### src/rtl/ddr_rd_burst_unpacker_pkg.sv
`default_nettype none
// ============================================================================
// Module      : ddr_rd_burst_unpacker_pkg
// Description : Shared constants, FSM state encoding and helpers for the
//               DDR read-burst unpacker.
// Revision    : 1.0 - initial release
// ============================================================================
package ddr_rd_burst_unpacker_pkg;

    localparam int c_DDR_DATA_WIDTH = 128;
    localparam int c_DATA_WIDTH     = 16;
    localparam int c_LANES          = c_DDR_DATA_WIDTH / c_DATA_WIDTH;
    localparam int c_BEAT_DEPTH     = 8;
    localparam int c_WORD_CNT_WIDTH = 10;

    typedef enum logic [1:0] {
        ST_IDLE   = 2'd0,
        ST_STREAM = 2'd1,
        ST_DONE   = 2'd2
    } state_t;

    function automatic int unsigned ceil_div(input int unsigned words, input int unsigned lanes);
        return (words + lanes - 32'd1) / lanes;
    endfunction

endpackage
`default_nettype wire

### src/rtl/ddr_rd_burst_unpacker_if.sv
`default_nettype none
// ============================================================================
// Module      : ddr_rd_burst_unpacker_if
// Description : Request, beat input, word output and status bundle of the
//               unpacker; i_/o_ names are from the unpacker's point of view.
// Revision    : 1.0 - initial release
// ============================================================================
interface ddr_rd_burst_unpacker_if
    import ddr_rd_burst_unpacker_pkg::*;
#(
    parameter int DDR_DATA_WIDTH = c_DDR_DATA_WIDTH,
    parameter int DATA_WIDTH     = c_DATA_WIDTH,
    parameter int BEAT_DEPTH     = c_BEAT_DEPTH,
    parameter int WORD_CNT_WIDTH = c_WORD_CNT_WIDTH
) ();

    localparam int c_FREE_W = $clog2(BEAT_DEPTH + 1);

    logic                      i_start;
    logic [WORD_CNT_WIDTH-1:0] i_start_words;
    logic                      i_in_valid;
    logic [DDR_DATA_WIDTH-1:0] i_in_data;
    logic                      i_out_ready;
    logic                      o_out_valid;
    logic [DATA_WIDTH-1:0]     o_out_data;
    logic                      o_out_last;
    logic                      o_busy;
    logic                      o_done;
    logic [c_FREE_W-1:0]       o_free_beats;
    logic                      o_overflow;

    modport slave (
        input  i_start, i_start_words, i_in_valid, i_in_data, i_out_ready,
        output o_out_valid, o_out_data, o_out_last, o_busy, o_done, o_free_beats, o_overflow
    );

    modport master (
        output i_start, i_start_words, i_in_valid, i_in_data, i_out_ready,
        input  o_out_valid, o_out_data, o_out_last, o_busy, o_done, o_free_beats, o_overflow
    );

endinterface
`default_nettype wire

### src/rtl/ddr_rd_burst_unpacker_beat_sync_fifo.sv
`default_nettype none
// ============================================================================
// Module      : beat_sync_fifo
// Description : Single-clock beat FIFO with show-ahead head; a push into a
//               full FIFO is legal when a pop happens in the same cycle.
// Revision    : 1.0 - initial release
// ============================================================================
module beat_sync_fifo
    import ddr_rd_burst_unpacker_pkg::*;
#(
    parameter int WIDTH = c_DDR_DATA_WIDTH,
    parameter int DEPTH = c_BEAT_DEPTH
) (
    input  logic                         clk,
    input  logic                         rst,
    input  logic                         i_push,
    input  logic [WIDTH-1:0]             i_push_data,
    input  logic                         i_pop,
    output logic [WIDTH-1:0]             o_head,
    output logic [$clog2(DEPTH+1)-1:0]   o_count,
    output logic                         o_empty
);

    localparam int c_AW  = $clog2(DEPTH);
    localparam int c_CW  = $clog2(DEPTH + 1);

    logic [WIDTH-1:0] r_mem [DEPTH];
    logic [c_AW-1:0]  r_wr_ptr;
    logic [c_AW-1:0]  r_rd_ptr;
    logic [c_CW-1:0]  r_count;

    // When full, wr_ptr aliases rd_ptr: the head is read combinationally
    // before the write lands, so push-on-pop-while-full is safe.
    always_ff @(posedge clk) begin
        if (i_push) begin
            r_mem[r_wr_ptr] <= i_push_data;
        end
    end

    always_ff @(posedge clk) begin
        if (rst) begin
            r_wr_ptr <= '0;
            r_rd_ptr <= '0;
            r_count  <= '0;
        end else begin
            if (i_push) begin
                r_wr_ptr <= r_wr_ptr + c_AW'(1);
            end
            if (i_pop) begin
                r_rd_ptr <= r_rd_ptr + c_AW'(1);
            end
            case ({i_push, i_pop})
                2'b10:   r_count <= r_count + c_CW'(1);
                2'b01:   r_count <= r_count - c_CW'(1);
                default: r_count <= r_count;
            endcase
        end
    end

    assign o_head  = r_mem[r_rd_ptr];
    assign o_count = r_count;
    assign o_empty = (r_count == '0);

endmodule
`default_nettype wire

### src/rtl/ddr_rd_burst_unpacker.sv
`default_nettype none
// ============================================================================
// Module      : ddr_rd_burst_unpacker
// Description : Buffers 128-bit DDR read beats and serialises them into
//               DATA_WIDTH words, trimming padding lanes of the final beat.
// Revision    : 1.0 - initial release
// ============================================================================
module ddr_rd_burst_unpacker
    import ddr_rd_burst_unpacker_pkg::*;
#(
    parameter int DDR_DATA_WIDTH = c_DDR_DATA_WIDTH,
    parameter int DATA_WIDTH     = c_DATA_WIDTH,
    parameter int BEAT_DEPTH     = c_BEAT_DEPTH,
    parameter int WORD_CNT_WIDTH = c_WORD_CNT_WIDTH
) (
    input  logic                    clk,
    input  logic                    rst,
    ddr_rd_burst_unpacker_if.slave  bus
);

    localparam int c_NUM_LANES = DDR_DATA_WIDTH / DATA_WIDTH;
    localparam int c_LANE_W    = $clog2(c_NUM_LANES);
    localparam int c_FREE_W    = $clog2(BEAT_DEPTH + 1);

    state_t                                 r_state;
    logic [WORD_CNT_WIDTH-1:0]              r_words_left;
    logic [WORD_CNT_WIDTH-1:0]              r_beats_expected;
    logic [c_LANE_W-1:0]                    r_lane_idx;
    logic                                   r_overflow;

    logic [DDR_DATA_WIDTH-1:0]              w_head;
    logic [c_NUM_LANES-1:0][DATA_WIDTH-1:0] w_head_lanes;
    logic [c_FREE_W-1:0]                    w_count;
    logic                                   w_empty;
    logic                                   w_out_valid;
    logic                                   w_hs;
    logic                                   w_last_word;
    logic                                   w_pop;
    logic                                   w_push;

    beat_sync_fifo #(
        .WIDTH (DDR_DATA_WIDTH),
        .DEPTH (BEAT_DEPTH)
    ) u_beat_fifo (
        .clk         (clk),
        .rst         (rst),
        .i_push      (w_push),
        .i_push_data (bus.i_in_data),
        .i_pop       (w_pop),
        .o_head      (w_head),
        .o_count     (w_count),
        .o_empty     (w_empty)
    );

    assign w_head_lanes = w_head;
    assign w_out_valid  = (r_state == ST_STREAM) && !w_empty;
    assign w_hs         = w_out_valid && bus.i_out_ready;
    assign w_last_word  = (r_words_left == WORD_CNT_WIDTH'(1));
    // Head beat retires after its top lane or after the burst's last word.
    assign w_pop        = w_hs && ((r_lane_idx == c_LANE_W'(c_NUM_LANES - 1)) || w_last_word);
    assign w_push       = bus.i_in_valid && (r_state == ST_STREAM) && (r_beats_expected != '0)
                          && ((w_count < c_FREE_W'(BEAT_DEPTH)) || w_pop);

    always_ff @(posedge clk) begin
        if (rst) begin
            r_state          <= ST_IDLE;
            r_words_left     <= '0;
            r_beats_expected <= '0;
            r_lane_idx       <= '0;
            r_overflow       <= 1'b0;
        end else begin
            if (bus.i_in_valid && !w_push) begin
                r_overflow <= 1'b1;
            end
            if (w_push) begin
                r_beats_expected <= r_beats_expected - WORD_CNT_WIDTH'(1);
            end
            case (r_state)
                ST_IDLE: begin
                    if (bus.i_start) begin
                        r_words_left     <= bus.i_start_words;
                        r_beats_expected <= WORD_CNT_WIDTH'(ceil_div(32'(bus.i_start_words), c_NUM_LANES));
                        r_lane_idx       <= '0;
                        r_state          <= (bus.i_start_words != '0) ? ST_STREAM : ST_DONE;
                    end
                end
                ST_STREAM: begin
                    if (w_hs) begin
                        r_words_left <= r_words_left - WORD_CNT_WIDTH'(1);
                        r_lane_idx   <= w_pop ? '0 : r_lane_idx + c_LANE_W'(1);
                        if (w_last_word) begin
                            r_state <= ST_DONE;
                        end
                    end
                end
                ST_DONE: begin
                    r_state <= ST_IDLE;
                end
                default: begin
                    r_state <= ST_IDLE;
                end
            endcase
        end
    end

    assign bus.o_out_valid  = w_out_valid;
    assign bus.o_out_data   = w_out_valid ? w_head_lanes[r_lane_idx] : '0;
    assign bus.o_out_last   = w_out_valid && w_last_word;
    assign bus.o_busy       = (r_state != ST_IDLE);
    assign bus.o_done       = (r_state == ST_DONE);
    assign bus.o_free_beats = c_FREE_W'(BEAT_DEPTH) - w_count;
    assign bus.o_overflow   = r_overflow;

endmodule
`default_nettype wire

### src/flat_wrapper.sv
// flat-port wrapper written by rule: the top's interface ports become plain ports
module ddr_rd_burst_unpacker_flat import ddr_rd_burst_unpacker_pkg::*;
#(
    parameter int DDR_DATA_WIDTH = c_DDR_DATA_WIDTH,
    parameter int DATA_WIDTH     = c_DATA_WIDTH,
    parameter int BEAT_DEPTH     = c_BEAT_DEPTH,
    parameter int WORD_CNT_WIDTH = c_WORD_CNT_WIDTH
)
  (clk, rst, bus_i_start, bus_i_start_words, bus_i_in_valid, bus_i_in_data, bus_i_out_ready, bus_o_out_valid, bus_o_out_data, bus_o_out_last, bus_o_busy, bus_o_done, bus_o_free_beats, bus_o_overflow);
  ddr_rd_burst_unpacker_if #(.DDR_DATA_WIDTH(DDR_DATA_WIDTH), .DATA_WIDTH(DATA_WIDTH), .BEAT_DEPTH(BEAT_DEPTH), .WORD_CNT_WIDTH(WORD_CNT_WIDTH)) bus_i ();
  input  logic clk;
  input  logic rst;
  input wire logic [$bits(bus_i.i_start)-1:0] bus_i_start;
  input wire logic [$bits(bus_i.i_start_words)-1:0] bus_i_start_words;
  input wire logic [$bits(bus_i.i_in_valid)-1:0] bus_i_in_valid;
  input wire logic [$bits(bus_i.i_in_data)-1:0] bus_i_in_data;
  input wire logic [$bits(bus_i.i_out_ready)-1:0] bus_i_out_ready;
  output wire logic [$bits(bus_i.o_out_valid)-1:0] bus_o_out_valid;
  output wire logic [$bits(bus_i.o_out_data)-1:0] bus_o_out_data;
  output wire logic [$bits(bus_i.o_out_last)-1:0] bus_o_out_last;
  output wire logic [$bits(bus_i.o_busy)-1:0] bus_o_busy;
  output wire logic [$bits(bus_i.o_done)-1:0] bus_o_done;
  output wire logic [$bits(bus_i.o_free_beats)-1:0] bus_o_free_beats;
  output wire logic [$bits(bus_i.o_overflow)-1:0] bus_o_overflow;
  assign bus_i.i_start = bus_i_start;
  assign bus_i.i_start_words = bus_i_start_words;
  assign bus_i.i_in_valid = bus_i_in_valid;
  assign bus_i.i_in_data = bus_i_in_data;
  assign bus_i.i_out_ready = bus_i_out_ready;
  assign bus_o_out_valid = bus_i.o_out_valid;
  assign bus_o_out_data = bus_i.o_out_data;
  assign bus_o_out_last = bus_i.o_out_last;
  assign bus_o_busy = bus_i.o_busy;
  assign bus_o_done = bus_i.o_done;
  assign bus_o_free_beats = bus_i.o_free_beats;
  assign bus_o_overflow = bus_i.o_overflow;
  ddr_rd_burst_unpacker #(.DDR_DATA_WIDTH(DDR_DATA_WIDTH), .DATA_WIDTH(DATA_WIDTH), .BEAT_DEPTH(BEAT_DEPTH), .WORD_CNT_WIDTH(WORD_CNT_WIDTH)) u_core (.clk(clk), .rst(rst), .bus(bus_i));
endmodule
### config.mk
export PLATFORM = ihp-sg13g2
export DESIGN_NAME = ddr_rd_burst_unpacker_flat
export DESIGN_NICKNAME = d
export VERILOG_FILES = /design/src/rtl/ddr_rd_burst_unpacker_pkg.sv /design/src/rtl/ddr_rd_burst_unpacker_if.sv /design/src/rtl/ddr_rd_burst_unpacker_beat_sync_fifo.sv /design/src/rtl/ddr_rd_burst_unpacker.sv /design/src/flat_wrapper.sv
export SDC_FILE = /design/constraint.sdc
export NUM_CORES = 1
export LEC_CHECK = 0
export ABC_AREA = 0
export ABC_CLOCK_PERIOD_IN_PS = 1600
export BUFFER_PORTS_ARGS = -buffer_cell sg13g2_buf_2
export CAP_MARGIN = 5
export CORE_MARGIN = 20
export CORE_UTILIZATION = 55
export DETAILED_ROUTE_END_ITERATION = 16
export PLACE_DENSITY_LB_ADDON = 0.15
export SYNTH_ARGS = -nofsm -noshare
export SYNTH_HDL_FRONTEND = slang
export SYNTH_SLANG_ARGS = --single-unit
### constraint.sdc
create_clock -name clk -period 1.6 [get_ports clk]
set_input_delay 0.08 -clock clk [delete_from_list [all_inputs] [get_ports clk]]
set_output_delay 0.08 -clock clk [all_outputs]
set_load 0.05 [all_outputs]
-- Word level (Yosys, flattened, before mapping)
Memories as Yosys holds them, arrays and structs flattened. A register that Yosys moved wholly into a read port is not among the register bits.
Index checks and enable logic that the tools add are counted.
- register bits after elaboration: 36
- bits of input ports: 143
- output and inout port bits: 25
- memories kept: 1
- word-level logic and storage cells: 74
- bits in writable memories: 1024
- memories (memory ; words ; bits a word ; rd ports ; clocked after Yosys merged registers in ; wr ports ; RTL line ; source):
    u_core.u_beat_fifo.r_mem ; 8 ; 128 ; 1 ; 1 ; 1 ; ddr_rd_burst_unpacker_beat_sync_fifo.sv:27 ; logic [WIDTH-1:0] r_mem [DEPTH];
- $add $sub $neg: 10
- magnitude comparators: 2
- equal/unequal tests: 9
- multiplexer cells: 23
- reductions and logical operators: 21
- operators by type and width (operator ; number):
    10-bit 2-to-1 mux ; 5
    16-bit binary-select mux with 3-bit select ; 1
    16-bit 2-to-1 mux ; 2
    10-bit one-hot mux with 2 select lines ; 1
    10-bit nonzero test ; 2
    10-bit by 1-bit subtractor with 10-bit output, second input constant ; 2
    3-bit 2-to-1 mux ; 5
    13-bit by 1-bit subtractor with 13-bit output, second input constant ; 1
    10-bit by 4-bit adder with 11-bit output, second input constant ; 1
    10-bit by 1-bit equality test with 1-bit output, second input constant ; 1
    3-bit by 1-bit adder with 3-bit output, second input constant ; 3
    1-bit logical AND ; 8
    2-bit 2-to-1 mux ; 4
    4-bit one-hot mux with 2 select lines ; 1
    3-bit one-hot mux with 2 select lines ; 1
    3-bit AND reduction ; 2
    2-bit nonzero test ; 3
    4-bit by 1-bit adder with 4-bit output, second input constant ; 1
    2-bit by 1-bit equality test with 1-bit output, second input constant ; 2
    2-bit equality test, second input constant ; 2
    4-bit logical NOT ; 1
    3-bit by 4-bit less-than comparator with 1-bit output, second input constant ; 1
    4-bit less-than comparator, second input constant ; 1
    2-bit by 1-bit inequality test with 1-bit output, second input constant ; 2
    other kinds (9) ; 12

-- Logic depth before layout (Yosys ltp)
Gate-level depths: netlist of the first run.
- word-level depth: 10
- depth in mapped cells: 13
- depth with buffers taken out: 6

-- By module
A second synthesis of the first run with hierarchy kept.
- cells, all modules: 3148
- area, all modules: 92840.8 µm²
- by module, submodules not included (module ; times used ; seq. area each (µm²) ; cells each ; area each (µm²)):
    beat_sync_fifo ; 1 ; 50801.4 ; 2826 ; 87762.5
    ddr_rd_burst_unpacker ; 1 ; 1273.7 ; 322 ; 5078.4

-- Least setup slack after synthesis of the first run
Ideal clock, no wire load.
- path type: register -> output
- start point: register with a tool-made name
- end point: output port bus_o_out_data[0]
- path buffers: 3
- cell stages (with the launch flop): 8
- slack: -0.116 ns
- required time: 1.520 ns
- data arrival time: 1.636 ns
- path through: dfrbpq_1 buf_2 buf_2 buf_1 mux4_1 mux4_1 nand2_1 a221oi_1
- RTL lines (element ; RTL line ; source):
    to (decl) ; flat_wrapper.sv:19 ; output wire logic [$bits(bus_i.o_out_data)-1:0] bus_o_out_data;

==> summary.md, run 1 <==
| Metric | Value |
|---|---|
| Max-cap check violation count | 0 |
| CP cell instances | buf_16 > buf_2 > buf_16 > buf_8 > mux4_1 > mux2_1 > a22oi_1 > buf_4 > a221oi_1 > buf_4 |
| Post-DRT Antenna Nets | 0 |
| Top-count cell post-synth | mux2_1 |
| CP arrival | between 2 and 2.5 ns |
| Sw Ratio | 16.33% |
| Distinct cells, synth | 34 |
| Maximum VDD drop | slightly above 0.008 V |
| Sequential share of the synthesized area | 56.92% |
| Max-fanout violation count | 1 |
| Synth top cells by count | mux2_1 (1,123), dfrbpq_1 (1,063), mux4_1 (233) |
| Critical Path Fanout Max | 7 |
| GRT Max-Usage Layer | Metal2 |
| Reg clk slew, reported paths | 0.03 ns |
| Routability congestion estimate | slightly below 0.5 |
| HP Class | input pin to flop |
| Routing usage on Metal2 | between 20% and 30% |
| Num CTS Buffers | 182 |
| Delay-heaviest family, CP | buffers and inverters |
| Synth top area share | between 50% and 60% |
| Die width | 447.9 um |
| Placed insts | between 4,000 and 5,000 |
| CP max stage delay | roughly 0.37 ns |
| Vert. Die Dim | 447.9 um |
| Worst slew margin | 81.31% |
| CTS tree | built |
| Post-Synthesis Cells | around 3,300 |
| Unrepaired setup endpoints after global routing | true |
| Vias in the first global route | 33,810 |
| Top cells by area, synth | dfrbpq_1 (57%), mux2_1 (22%), mux4_1 (9.7%), buf_8 (2.1%), buf_1 (1.6%) |
| Achievable Freq | 430.7 MHz |
| Flops & latches, synth | around 1,100 |
| CTS Buffer Depth | 4 |
| Metal4 Use GR | less than 1% |
| # H-tree levels | 5 |
| First-pass GRT wire length | around 270,000 um |
| Site Rows | between 100 and 150 |
| DRC viols | 0 |
| Syn. warnings | 1 |
| Tapcell Cnt | 0 |
| Routed len/inst | 35.98 um |
| Clk sinks | between 1,000 and 1,500 |
| Setup CP Type | flop to primary output |
| Power per cell area | slightly below 600 nW/um^2 |
| Initial antenna violation count | 0 |
| Synth area leader | dfrbpq_1 |
| Worst Setup End Kind | primary output |
| Initial DRC Count | around 1,400 |
| Worst EP required | roughly 1.5 ns |
| Setup ws final | -0.7216 ns |
| Clock Power Share | between 30% and 40% |
| CTS root buf | buf_16 |
| Tmin final | 2.322 ns |
| Worst Tran Pin Value | between 0.4 and 0.5 ns |
| Routed WL | roughly 190,000 um |
| Port-buffer cells | between 150 and 200 |
| Slowest cell on the critical path | a221oi_1 |
| Inserted Diodes | 0 |
| Drt first pass iters | 5 |
| Combinational share of power | 8.8% |
| Total number of vias | 30,830 |
| Core Area | roughly 160,000 sq um |
| Die area | ~200,000 sq um |
| Net Sw Power | ~12 mW |
| Setup-failing EPs final | between 1,000 and 1,500 |
| Lkg Pwr | between 3000 and 4000 nW |
| Dpl hpwl | ~130,000 um |
| Metal3 Usage GRT | approximately a fifth |
| Non-Filler Instances | between 5,000 and 6,000 |
| Hold Vio Cnt, Final | 0 |
| Area of the mapped netlist | just over 90,000 sq um |
| Clock latency on the worst-skew pair | around 0.42 ns |
| Pint | approximately 60 mW |
| Main synth FF type | dfrbpq_1 |
| Synth-to-Final Area Change | 35.63% |
| Sequential share of power | between 50% and 60% |
| Skew final | 0.01203 ns |
| Largest net degree at the start of global routing | 17 |
| Startpoint class of the critical path | flop |
| Outcome | complete, but fails checks |
| Failing checks | max-fanout violations, negative setup slack |
| Sum of buffers and inverters on the critical path | 6 |
| Final Cycle Share | 145.1% |
| Syn avg cell area | approximately 27 sq um |
| Io pins | approximately 170 |
| Drt via density | 5.979 |
| Total grt overflow | 0 |
| Share of layout cells above drive strength 1 | 17.88% |
| Initial Util | a little under three fifths |
| Max Slew Vio Count | 0 |
| Setup WS pre-CTS | -0.4202 ns |
| Tot Pwr | slightly above 70 mW |
| GRT Total Usage | approximately 12% |
| Layout net count | 5,295 |
placed cells by master (no fill, tap or decap), drive strengths merged, types with 10 or more instances in the layout:
cell / instances
a21oi: 46
a221oi: 52
a22oi: 53
and2: 16
buf: 1020
dfrbpq: 1063
dlygate4sd3: 145
inv: 18
mux2: 1123
mux4: 233
nand2: 41
nand2b: 53
nand3: 18
nor2: 31
nor2b: 30
nor3: 23
o21ai: 71
tiehi: 1063
xnor2: 10
area by class of cell:
cell class / instances / area, sq um
repair buffers: 978 / 21340
multi-input cells: 1847 / 34360
tie cells: 1063 / 7715
clock buffers: 187 / 8482
clock inverters: 1 / 5.443
flip-flops and latches: 1063 / 52090
fillers: 5723 / 40740
inverters: 17 / 94.35
per-layer routing:
metal	part of all wire, %	routed length (um)
Metal5	0.010	19
Metal4	1.8	3308
Metal3	46	84730
Metal2	53	97480
metrics by stage:
step                cell area [sq um]  TNS (ns)  hold slack, ns  util (%)
global placement               104800   -102.19          0.2774     63.60
global route                   124100   -217.56          0.1414     75.28
floorplan                       99400         0          0.1996         -
finish                         124100    -92.32          0.1771     75.28
detailed placement             104900    -60.21          0.2836     63.61
CTS                            121500    -88.05         0.08788     73.69
kinds of logic (layout without fill, tap and decap cells):
kind of cell,Yosys count,after routing,share of synthesized area (%)
AOI/OAI and AO/OA,231,231,2.739
xor gates and xnor gates,18,18,0.2856
buffers and inverters,420,1183,5.690
DFF,1063,1063,56.92
muxes,1356,1356,31.97
other,1,1063,0.007933
and+or+nand+nor,242,242,2.384
state kept, by name, indices dropped and copies added (netlist names), named ones only:
name and count:
u_core.u_beat_fifo.r_wr_ptr 3, u_core.u_beat_fifo.r_rd_ptr 3, u_core.r_lane_idx 3, u_core.bus.o_overflow 1
u_core.u_beat_fifo.o_count 4, u_core.u_beat_fifo.r_mem 1024, u_core.r_beats_expected 10, u_core.r_words_left 10
u_core.r_state 2
worst paths after layout:
path,from,end,slack [ns],cells after the start
worst max-delay path,flop,bus_o_out_data[5],-0.72,10
worst min-delay path,bus_i_out_ready,u_core.r_words_left[9]$_SDFFE_PP0P_,0.18,6
worst max register to register,u_core.r_words_left[0]$_SDFFE_PP0P_,u_core.u_beat_fifo.r_mem[6][47]$_DFFE_PP_,-0.19,13
worst min register to register,u_core.r_beats_expected[9]$_SDFF_PP0_,u_core.r_beats_expected[9]$_SDFF_PP0_,0.30,2
power groups by stage:
stage / registers [mW] / clock network [mW] / logic [mW]
global route: 40.8 / 26.3 / 6.85
CTS: 40.6 / 25.3 / 6.21
detailed placement: 40.8 / 0 / 5.73
finish: 40.6 / 25.3 / 6.37
floorplan: 40.4 / 0 / 4.32
global placement: 40.8 / 0 / 5.64
worst reg2reg max path, stage by stage, from the launching register on:
cell      delay [ns]
dfrbpq_2        0.18
nor2b_2         0.10
nand4_1         0.12
buf_2           0.12
a221oi_1        0.15
buf_2           0.14
and2_2          0.15
buf_1           0.10
nand2_2         0.10
buf_8           0.13
buf_16          0.10
buf_2           0.09
buf_8           0.07
mux2_1          0.13
timing repair:
item / in CTS / in global routing
resized for setup: 420 / 205
hold endpoints to repair: 1053 / 0
setup endpoints to repair: 968 / 1055
hold buffers: 145 / 0
setup buffers: 46 / 57
gates cloned: 0 / 0
pin swaps: 44 / 41
Power figures use the tool's default switching activity.
==> run 2: changes to the inputs <==
--- a/config.mk
+++ b/config.mk
@@ -11,5 +11,6 @@
 export CAP_MARGIN = 5
 export CORE_MARGIN = 20
-export CORE_UTILIZATION = 55
+export CORE_UTILIZATION = 56
+export CTS_BUF_LIST = sg13g2_buf_8
 export DETAILED_ROUTE_END_ITERATION = 16
 export PLACE_DENSITY_LB_ADDON = 0.15
==> constraint.sdc (replaced) <==
create_clock -name clk -period 1.6 [get_ports clk]
set_input_delay 0.08 -clock clk [delete_from_list [all_inputs] [get_ports clk]]
set_output_delay 0.08 -clock clk [all_outputs]
set_load 0.01 [all_outputs]
==> run 2 against run 1 <==
  * The run still ends with max-fanout violations, negative setup slack unresolved
  * Maximum frequency is 3.6% higher
  * Sequential cell count stayed put
  * Global-route usage hardly changed
  * Worst hold slack worse by 0.080 ns
  * Clock skew is 0.0043 ns higher
  * Sequential share of layout area is 1.3 points higher
  * First-iteration DRC count is 2.1% lower
  * Worst setup slack better by 0.080 ns
==> summary.md, run 2 (same netlist as run 1, synthesis figures left out) <==
| Metric | Value |
|---|---|
| CTS tree | built |
| Top flop regs | u_core.u_beat_fifo.r_mem (1024), u_core.r_beats_expected (10), u_core.r_words_left (10) |
| Final Cell Area | 120,400 sq um (-2.9%) |
| Setup CP Type | flop to primary output |
| DRC viols | 0 (unchanged) |
| Dpl cell area | 104,900 sq um (unchanged) |
| Most common cell after layout, fill and taps aside | mux2_1 |
| Post-DRT Antenna Nets | 0 (unchanged) |
| Sw Ratio | 16.51% (+0.18 points) |
| Worst reg-to-reg setup slack | -0.19 ns (about the same) |
| Site Rows | 106 (-0.93%) |
| Worst EP required | 1.52 ns (about the same) |
| Reg-to-Reg Start | u_core.r_words_left[0]$_SDFFE_PP0P_ |
| Combinational share of power | 10.2% (+1.4 points) |
| Fin Setup TNS | -122.15 ns (-29.83 ns) |
| # H-tree levels | 5 (unchanged) |
| CP cell instances | buf_8 > buf_16 > buf_16 > mux4_1 > nor2b_2 > a21oi_2 > o21ai_1 > nand2_1 > a221oi_1 > buf_2 |
| Drt first pass iters | 4 (-1) |
| Failing checks | max-fanout violations, negative setup slack |
| Initial Util | 56.56% (+1.1 points) |
| Reg clk slew, reported paths | 0.03 ns (about the same) |
| Inserted Diodes | 0 (unchanged) |
| Skew final | 0.01629 ns (+0.004260 ns) |
| R2R Path End | u_core.u_beat_fifo.r_mem[3][101]$_DFFE_PP_ |
| Max-cap check violation count | 0 (unchanged) |
| Final hold slack | 0.09700 ns (-0.08007 ns) |
| FF-to-FF path depth | 11 (-2) |
| CP Capture Point | bus_o_out_data[15] |
| Worst Tran Pin Value | 0.4516 ns (-0.01695 ns) |
| Maximum VDD drop | 0.009654 V (+20%) |
| Core Area | 161,700 sq um (-1.9%) |
| CTS root buf | buf_8 |
| Routed wl Metal3 | 83,220 um (-1.8%) |
| Routed wl Metal4 | 2340 um (-29%) |
| Tapcell Cnt | 0 (unchanged) |
| Routed len/inst | 35.35 um (-1.8%) |
| Initial DRC Count | 1,371 (-2.1%) |
| Routability congestion estimate | 0.4891 (-1.5%) |
| Tmin final | 2.241 ns (-0.08036 ns) |
| Most frequent cell on the critical path | buf_16 |
| HP Class | input pin to flop |
| Net Sw Power | 10.28 mW (-13%) |
| Max-fanout violation count | 1 (unchanged) |
| Most frequent cells in the layout | mux2_1 (1,100), tiehi (1,063), dfrbpq_1 (1,059) |
| Share of layout cells above drive strength 1 | 18.07% (+0.19 points) |
| Top reg by flops | u_core.u_beat_fifo.r_mem |
| Port-buffer cells | 167 (unchanged) |
| Drt via density | 5.914 (-1.1%) |
| First-pass GRT wire length | 264,000 um (-2.0%) |
| Max reg flops | 1,024 (unchanged) |
| Pint | 51.98 mW (-14%) |
| Tot Pwr | 62.26 mW (-14%) |
| Lkg Pwr | 3760 nW (-2.5%) |
| Hold-critical path depth | 6 (unchanged) |
| GRT Total Usage | 11.58% (+0.039 points) |
| Die area | 197,300 sq um (-1.6%) |
| Sequential share of power | 65.0% (+8.8 points) |
| CP max stage delay | 0.40 ns (+0.03 ns) |
| Worst Setup End Kind | primary output |
| Setup-failing EPs final | 1,022 (+1.6%) |
| Die width | 444.2 um (-0.82%) |
| Io pins | 168 (unchanged) |
| Worst slew margin | 81.99% (+0.68 points) |
| Setup ws final | -0.6412 ns (+0.08036 ns) |
| Routed WL | 182,900 um (-1.4%) |
| Dpl hpwl | 133,200 um (-0.97%) |
| Largest net degree at the start of global routing | 17 (unchanged) |
| Num CTS Buffers | 182 (unchanged) |
| Total grt overflow | 0 (unchanged) |
| Clock latency on the worst-skew pair | 0.45 ns (+0.03 ns) |
| Final Cycle Share | 140.1% (-5.0 points) |
| Layout net count | 5,314 (+0.36%) |
| Achievable Freq | 446.2 MHz (+3.6%) |
| Max Slew Vio Count | 0 (unchanged) |
| CP arrival | 2.16 ns (-0.08 ns) |
| DRT Metal2 WL | 97,350 um (-0.13%) |
| Startpoint class of the critical path | flop |
| Total number of vias | 30,610 (-0.72%) |
| Power per cell area | 516.9 nW/um^2 (-11%) |
| Synth-to-Final Area Change | 31.64% |
| Clock Power Share | 24.9% (-10 points) |
| Unrepaired setup endpoints after global routing | true |
| Initial antenna violation count | 1 (+1) |
| Clk sinks | 1,063 (unchanged) |
| Hold Vio Cnt, Final | 0 (unchanged) |
| Critical Path Fanout Max | 4 (-3) |
| Vias in the first global route | 33,390 (-1.3%) |
| CTS Buffer Depth | 4 (unchanged) |
| Vert. Die Dim | 444.2 um (-0.82%) |
| Outcome | complete, but fails checks |
| Slowest cell on the critical path | a221oi_1 |
| Setup WS pre-CTS | -0.4215 ns (-0.001281 ns) |
run 2: cell type report:
| type | instances | area [sq um] |
|---|---|---|
| Multi-Input combinational cell | 1847 | 34340 |
| Timing Repair Buffer | 997 | 21790 |
| Clock inverter | 1 | 5.443 |
| Clock buffer | 187 | 4411 |
| Sequential cell | 1063 | 52080 |
| Tie cell | 1063 | 7715 |
| Fill cell | 5809 | 41310 |
| Inverter | 17 | 92.53 |
run 2: worst min-delay path by stage:
stage                     slack [ns]                                     endpoint             from
after floorplan                 0.20           u_core.bus.o_overflow$_SDFFE_PP0P_   bus_i_in_valid
after global placement          0.25           u_core.bus.o_overflow$_SDFFE_PP0P_              rst
after detailed placement        0.26           u_core.bus.o_overflow$_SDFFE_PP0P_              rst
after CTS                       0.04  u_core.u_beat_fifo.r_rd_ptr[0]$_SDFFE_PP0P_  bus_i_out_ready
after global routing            0.07               u_core.r_state[0]$_SDFFE_PP0P_  bus_i_out_ready
final                            0.1  u_core.u_beat_fifo.r_rd_ptr[0]$_SDFFE_PP0P_  bus_i_out_ready
run 2: power groups by stage:
stage	Combinational (mW)	Clock (mW)	Sequential, mW
2_1_floorplan	4.27	0	40.4
3_3_place_gp	5.59	0	40.7
3_5_place_dp	5.66	0	40.8
4_1_cts	6.16	15.5	40.4
5_1_grt	6.81	16.5	40.6
6_report	6.34	15.5	40.4
run 2: worst max-delay path: cells and delay by family, from the launching register on:
| family | cells | cell delay [ns] |
|---|---|---|
| AND/OR/NAND/NOR | 2 | 0.20 |
| AO/OA/AOI/OAI | 3 | 0.62 |
| buffers and inverters | 4 | 0.46 |
| multiplexers | 1 | 0.20 |
| flip-flops | 1 | 0.24 |
run 2: repair_timing:
item                                     CTS  global route
hold buffers                             145             0
resized for setup                        387           250
hold endpoints to repair                1052             0
pin swaps                                 43            49
endpoints found under the setup margin   956          1054
setup buffers                             71            76
run 2: layer usage:
layer / share of wire (%) / global-route usage [%] / vias to the layer above
Metal5: 0.0077 / 0 / -
Metal4: 1.3 / 0.06345 / 2
Metal3: 45 / 19.57 / 355
Metal2: 53 / 27.41 / 14260
Metal1: - / - / 15990
run 2: per-stage QoR:
step | cells | util, %
after floorplan | 4393 | -
after global placement | 4719 | 64.82
after detailed placement | 4719 | 64.82
after CTS | 5122 | 72.61
after global routing | 5175 | 74.46
final | 5175 | 74.46
==> run 3: changes to the inputs <==
ABC_CLOCK_PERIOD_IN_PS = 2100   (was 1600)
CORE_UTILIZATION = 62   (was 56)
clock period = 2.1 ns   (was 1.6 ns; I/O delays follow)
==> run 3 against run 2 <==
  * First-iteration DRC count is 2.2% lower
  * Final cell count down 4.0%
  * Worst hold slack improved by 0.0016 ns
  * Power decreased by 24%
  * Worst setup slack improved by 0.51 ns
  * The flow still finishes with violations (max-fanout violations, negative setup slack)
  * Global-route usage up 0.63 points
  * Wire length down 5.5%
  * Via count is 2.4% lower
  * Non-clock buffer count fell by 206
  * Sequential cell count is the same
==> summary.md, run 3 (same netlist as run 1, synthesis figures left out) <==
| Metric | Value |
|---|---|
| Final Cell Area | 109,000 sq um (-9.5%) |
| Setup CP Type | flop to primary output |
| Die area | 179,900 sq um (-8.8%) |
| Tapcell Cnt | 0 (unchanged) |
| Total number of vias | 29,880 (-2.4%) |
| Setup ws final | -0.1306 ns (+0.5107 ns) |
| Final Cycle Share | 106.2% |
| Worst slew margin | 83.62% (+1.6 points) |
| Synth-to-Final Area Change | 19.09% |
| Clock latency on the worst-skew pair | 0.45 ns (about the same) |
| Io pins | 168 (unchanged) |
| Failing checks | max-fanout violations, negative setup slack |
| HP Class | input pin to flop |
| Routed len/inst | 34.78 um (-1.6%) |
| Fin Setup TNS | -0.6041 ns (+121.54 ns) |
| Routed WL | 172,800 um (-5.5%) |
| Vert. Die Dim | 424.1 um (-4.5%) |
| Multi-input gate area | 34,310 sq um (about the same) |
| Power per cell area | 431.5 nW/um^2 (-17%) |
| CTS Buffer Depth | 4 (unchanged) |
| Unrepaired setup endpoints after global routing | true |
| Post-DRT Antenna Nets | 0 (unchanged) |
| DRC viols | 0 (unchanged) |
| Tmin final | between 2 and 2.5 ns |
| Max reg flops | 1,024 (unchanged) |
| Routability congestion estimate | 0.4880 (-0.22%) |
| Reg clk slew, reported paths | 0.03 ns (about the same) |
| Most common cell after layout, fill and taps aside | mux2_1 |
| CTS root buf | buf_8 |
| First-pass GRT wire length | 255,100 um (-3.4%) |
| Site Rows | 100 (-5.7%) |
| Total grt overflow | 0 (unchanged) |
| CTS tree | built |
| FF-to-FF path depth | 10 (-1) |
| Setup WS pre-CTS | -0.1166 ns (+0.3048 ns) |
| Largest net degree at the start of global routing | 17 (unchanged) |
| Core Area | 145,000 sq um (-10%) |
| Share of layout cells above drive strength 1 | 14.13% (-3.9 points) |
| Hold-critical path depth | 5 (-1) |
| Initial Util | 63.11% (+6.5 points) |
| Max-fanout violation count | 1 (unchanged) |
| Die width | 424.1 um (-4.5%) |
| GRT Total Usage | 12.22% (+0.63 points) |
| Port-buffer cells | 167 (unchanged) |
| Fillers | 5,402 (-7.0%) |
| # H-tree levels | 5 (unchanged) |
| Num CTS Buffers | 182 (unchanged) |
| Worst Setup End Kind | primary output |
| Skew final | 0.01590 ns (-0.0003860 ns) |
| Dpl hpwl | 130,100 um (-2.3%) |
| Final hold slack | 0.09856 ns (+0.001556 ns) |
| Dpl cell area | 100,000 sq um (-4.6%) |
| CP arrival | 2.13 ns (-0.03 ns) |
| Drt first pass iters | 5 (+1) |
| Vias in the first global route | 32,480 (-2.7%) |
| Top flop regs | u_core.u_beat_fifo.r_mem (1024), u_core.r_beats_expected (10), u_core.r_words_left (10) |
| Hold Vio Cnt, Final | 0 (unchanged) |
| Most frequent cells in the layout | mux2_1 (1,111), tiehi (1,063), dfrbpq_1 (1,060) |
| Outcome | complete, but fails checks |
| Worst EP required | 2.00 ns (+0.48 ns) |
| Worst Tran Pin Value | 0.4106 ns (-0.04096 ns) |
| Achievable Freq | between 400 and 500 MHz |
| Setup-failing EPs final | 11 (-99%) |
| Lkg Pwr | 3112 nW (-17%) |
| Initial DRC Count | 1,341 (-2.2%) |
| Max-cap check violation count | 0 (unchanged) |
| Sequential cell area | 52,080 sq um (about the same) |
| Inserted Diodes | 0 (unchanged) |
| Maximum VDD drop | 0.01214 V (+26%) |
| Layout net count | 5,108 (-3.9%) |
| Drt via density | 6.013 (+1.7%) |
| Initial antenna violation count | 0 (-1) |
| Startpoint class of the critical path | flop |
| Clk sinks | 1,063 (unchanged) |
| Max Slew Vio Count | 0 (unchanged) |
| Top reg by flops | u_core.u_beat_fifo.r_mem |
| Post-Route Utilization | 75.16% (+0.70 points) |
| Critical Path Fanout Max | 8 (+4) |
run 3: report_power, final:
part | internal (mW) | switching, mW
combinational | 2.69 | 1.78
sequential | 30.1 | 0.738
clock | 6.57 | 5.15
total | 39.3 | 7.66
run 3: worst paths after layout:
check / start / end / slack, ns
min reg2reg: u_core.bus.o_overflow$_SDFFE_PP0P_ / u_core.bus.o_overflow$_SDFFE_PP0P_ / 0.30
max reg2reg: u_core.r_words_left[0]$_SDFFE_PP0P_ / u_core.u_beat_fifo.r_mem[3][14]$_DFFE_PP_ / 0.19
min: bus_i_out_ready / u_core.r_state[0]$_SDFFE_PP0P_ / 0.1
max: flop / bus_o_out_data[6] / -0.13
run 3: metrics by stage:
step,std cells,power (mW)
3_3_place_gp,4595,35.16
6_report,4969,47.02
2_1_floorplan,4393,34.04
3_5_place_dp,4595,35.28
5_1_grt,4969,48.19
4_1_cts,4949,46.95
run 3: area by class of cell:
type,count,share of cell area (%)
repair buffers,791,9.492
clock buffers,187,4.048
tie cells,1063,7.081
inverters,17,0.08659
clock inverters,1,0.004996
flip-flops and latches,1063,47.80
multi-input cells,1847,31.49
run 3: layer usage:
layer	up-vias	routed length (um)	track usage, %
Metal2	13920	91950	29.46
Metal4	4	3328	0.1347
Metal1	15520	-	-
Metal5	-	28	0
Metal3	434	77500	20.14
run 3: worst max-delay path, cell delays in order (launching register included):
cell      delay, ns
dfrbpq_2       0.22
buf_16         0.10
buf_2          0.09
buf_16         0.09
mux4_1         0.21
mux4_1         0.28
nand2_2        0.10
a221oi_1       0.38
buf_2          0.19
run 3: timing repair:
item | in CTS | in global routing
pin swaps | 42 | 37
hold endpoints to repair | 1045 | 0
hold buffers | 147 | 0
setup buffers | 20 | 22
resized for setup | 202 | 58
endpoints found under the setup margin | 16 | 17
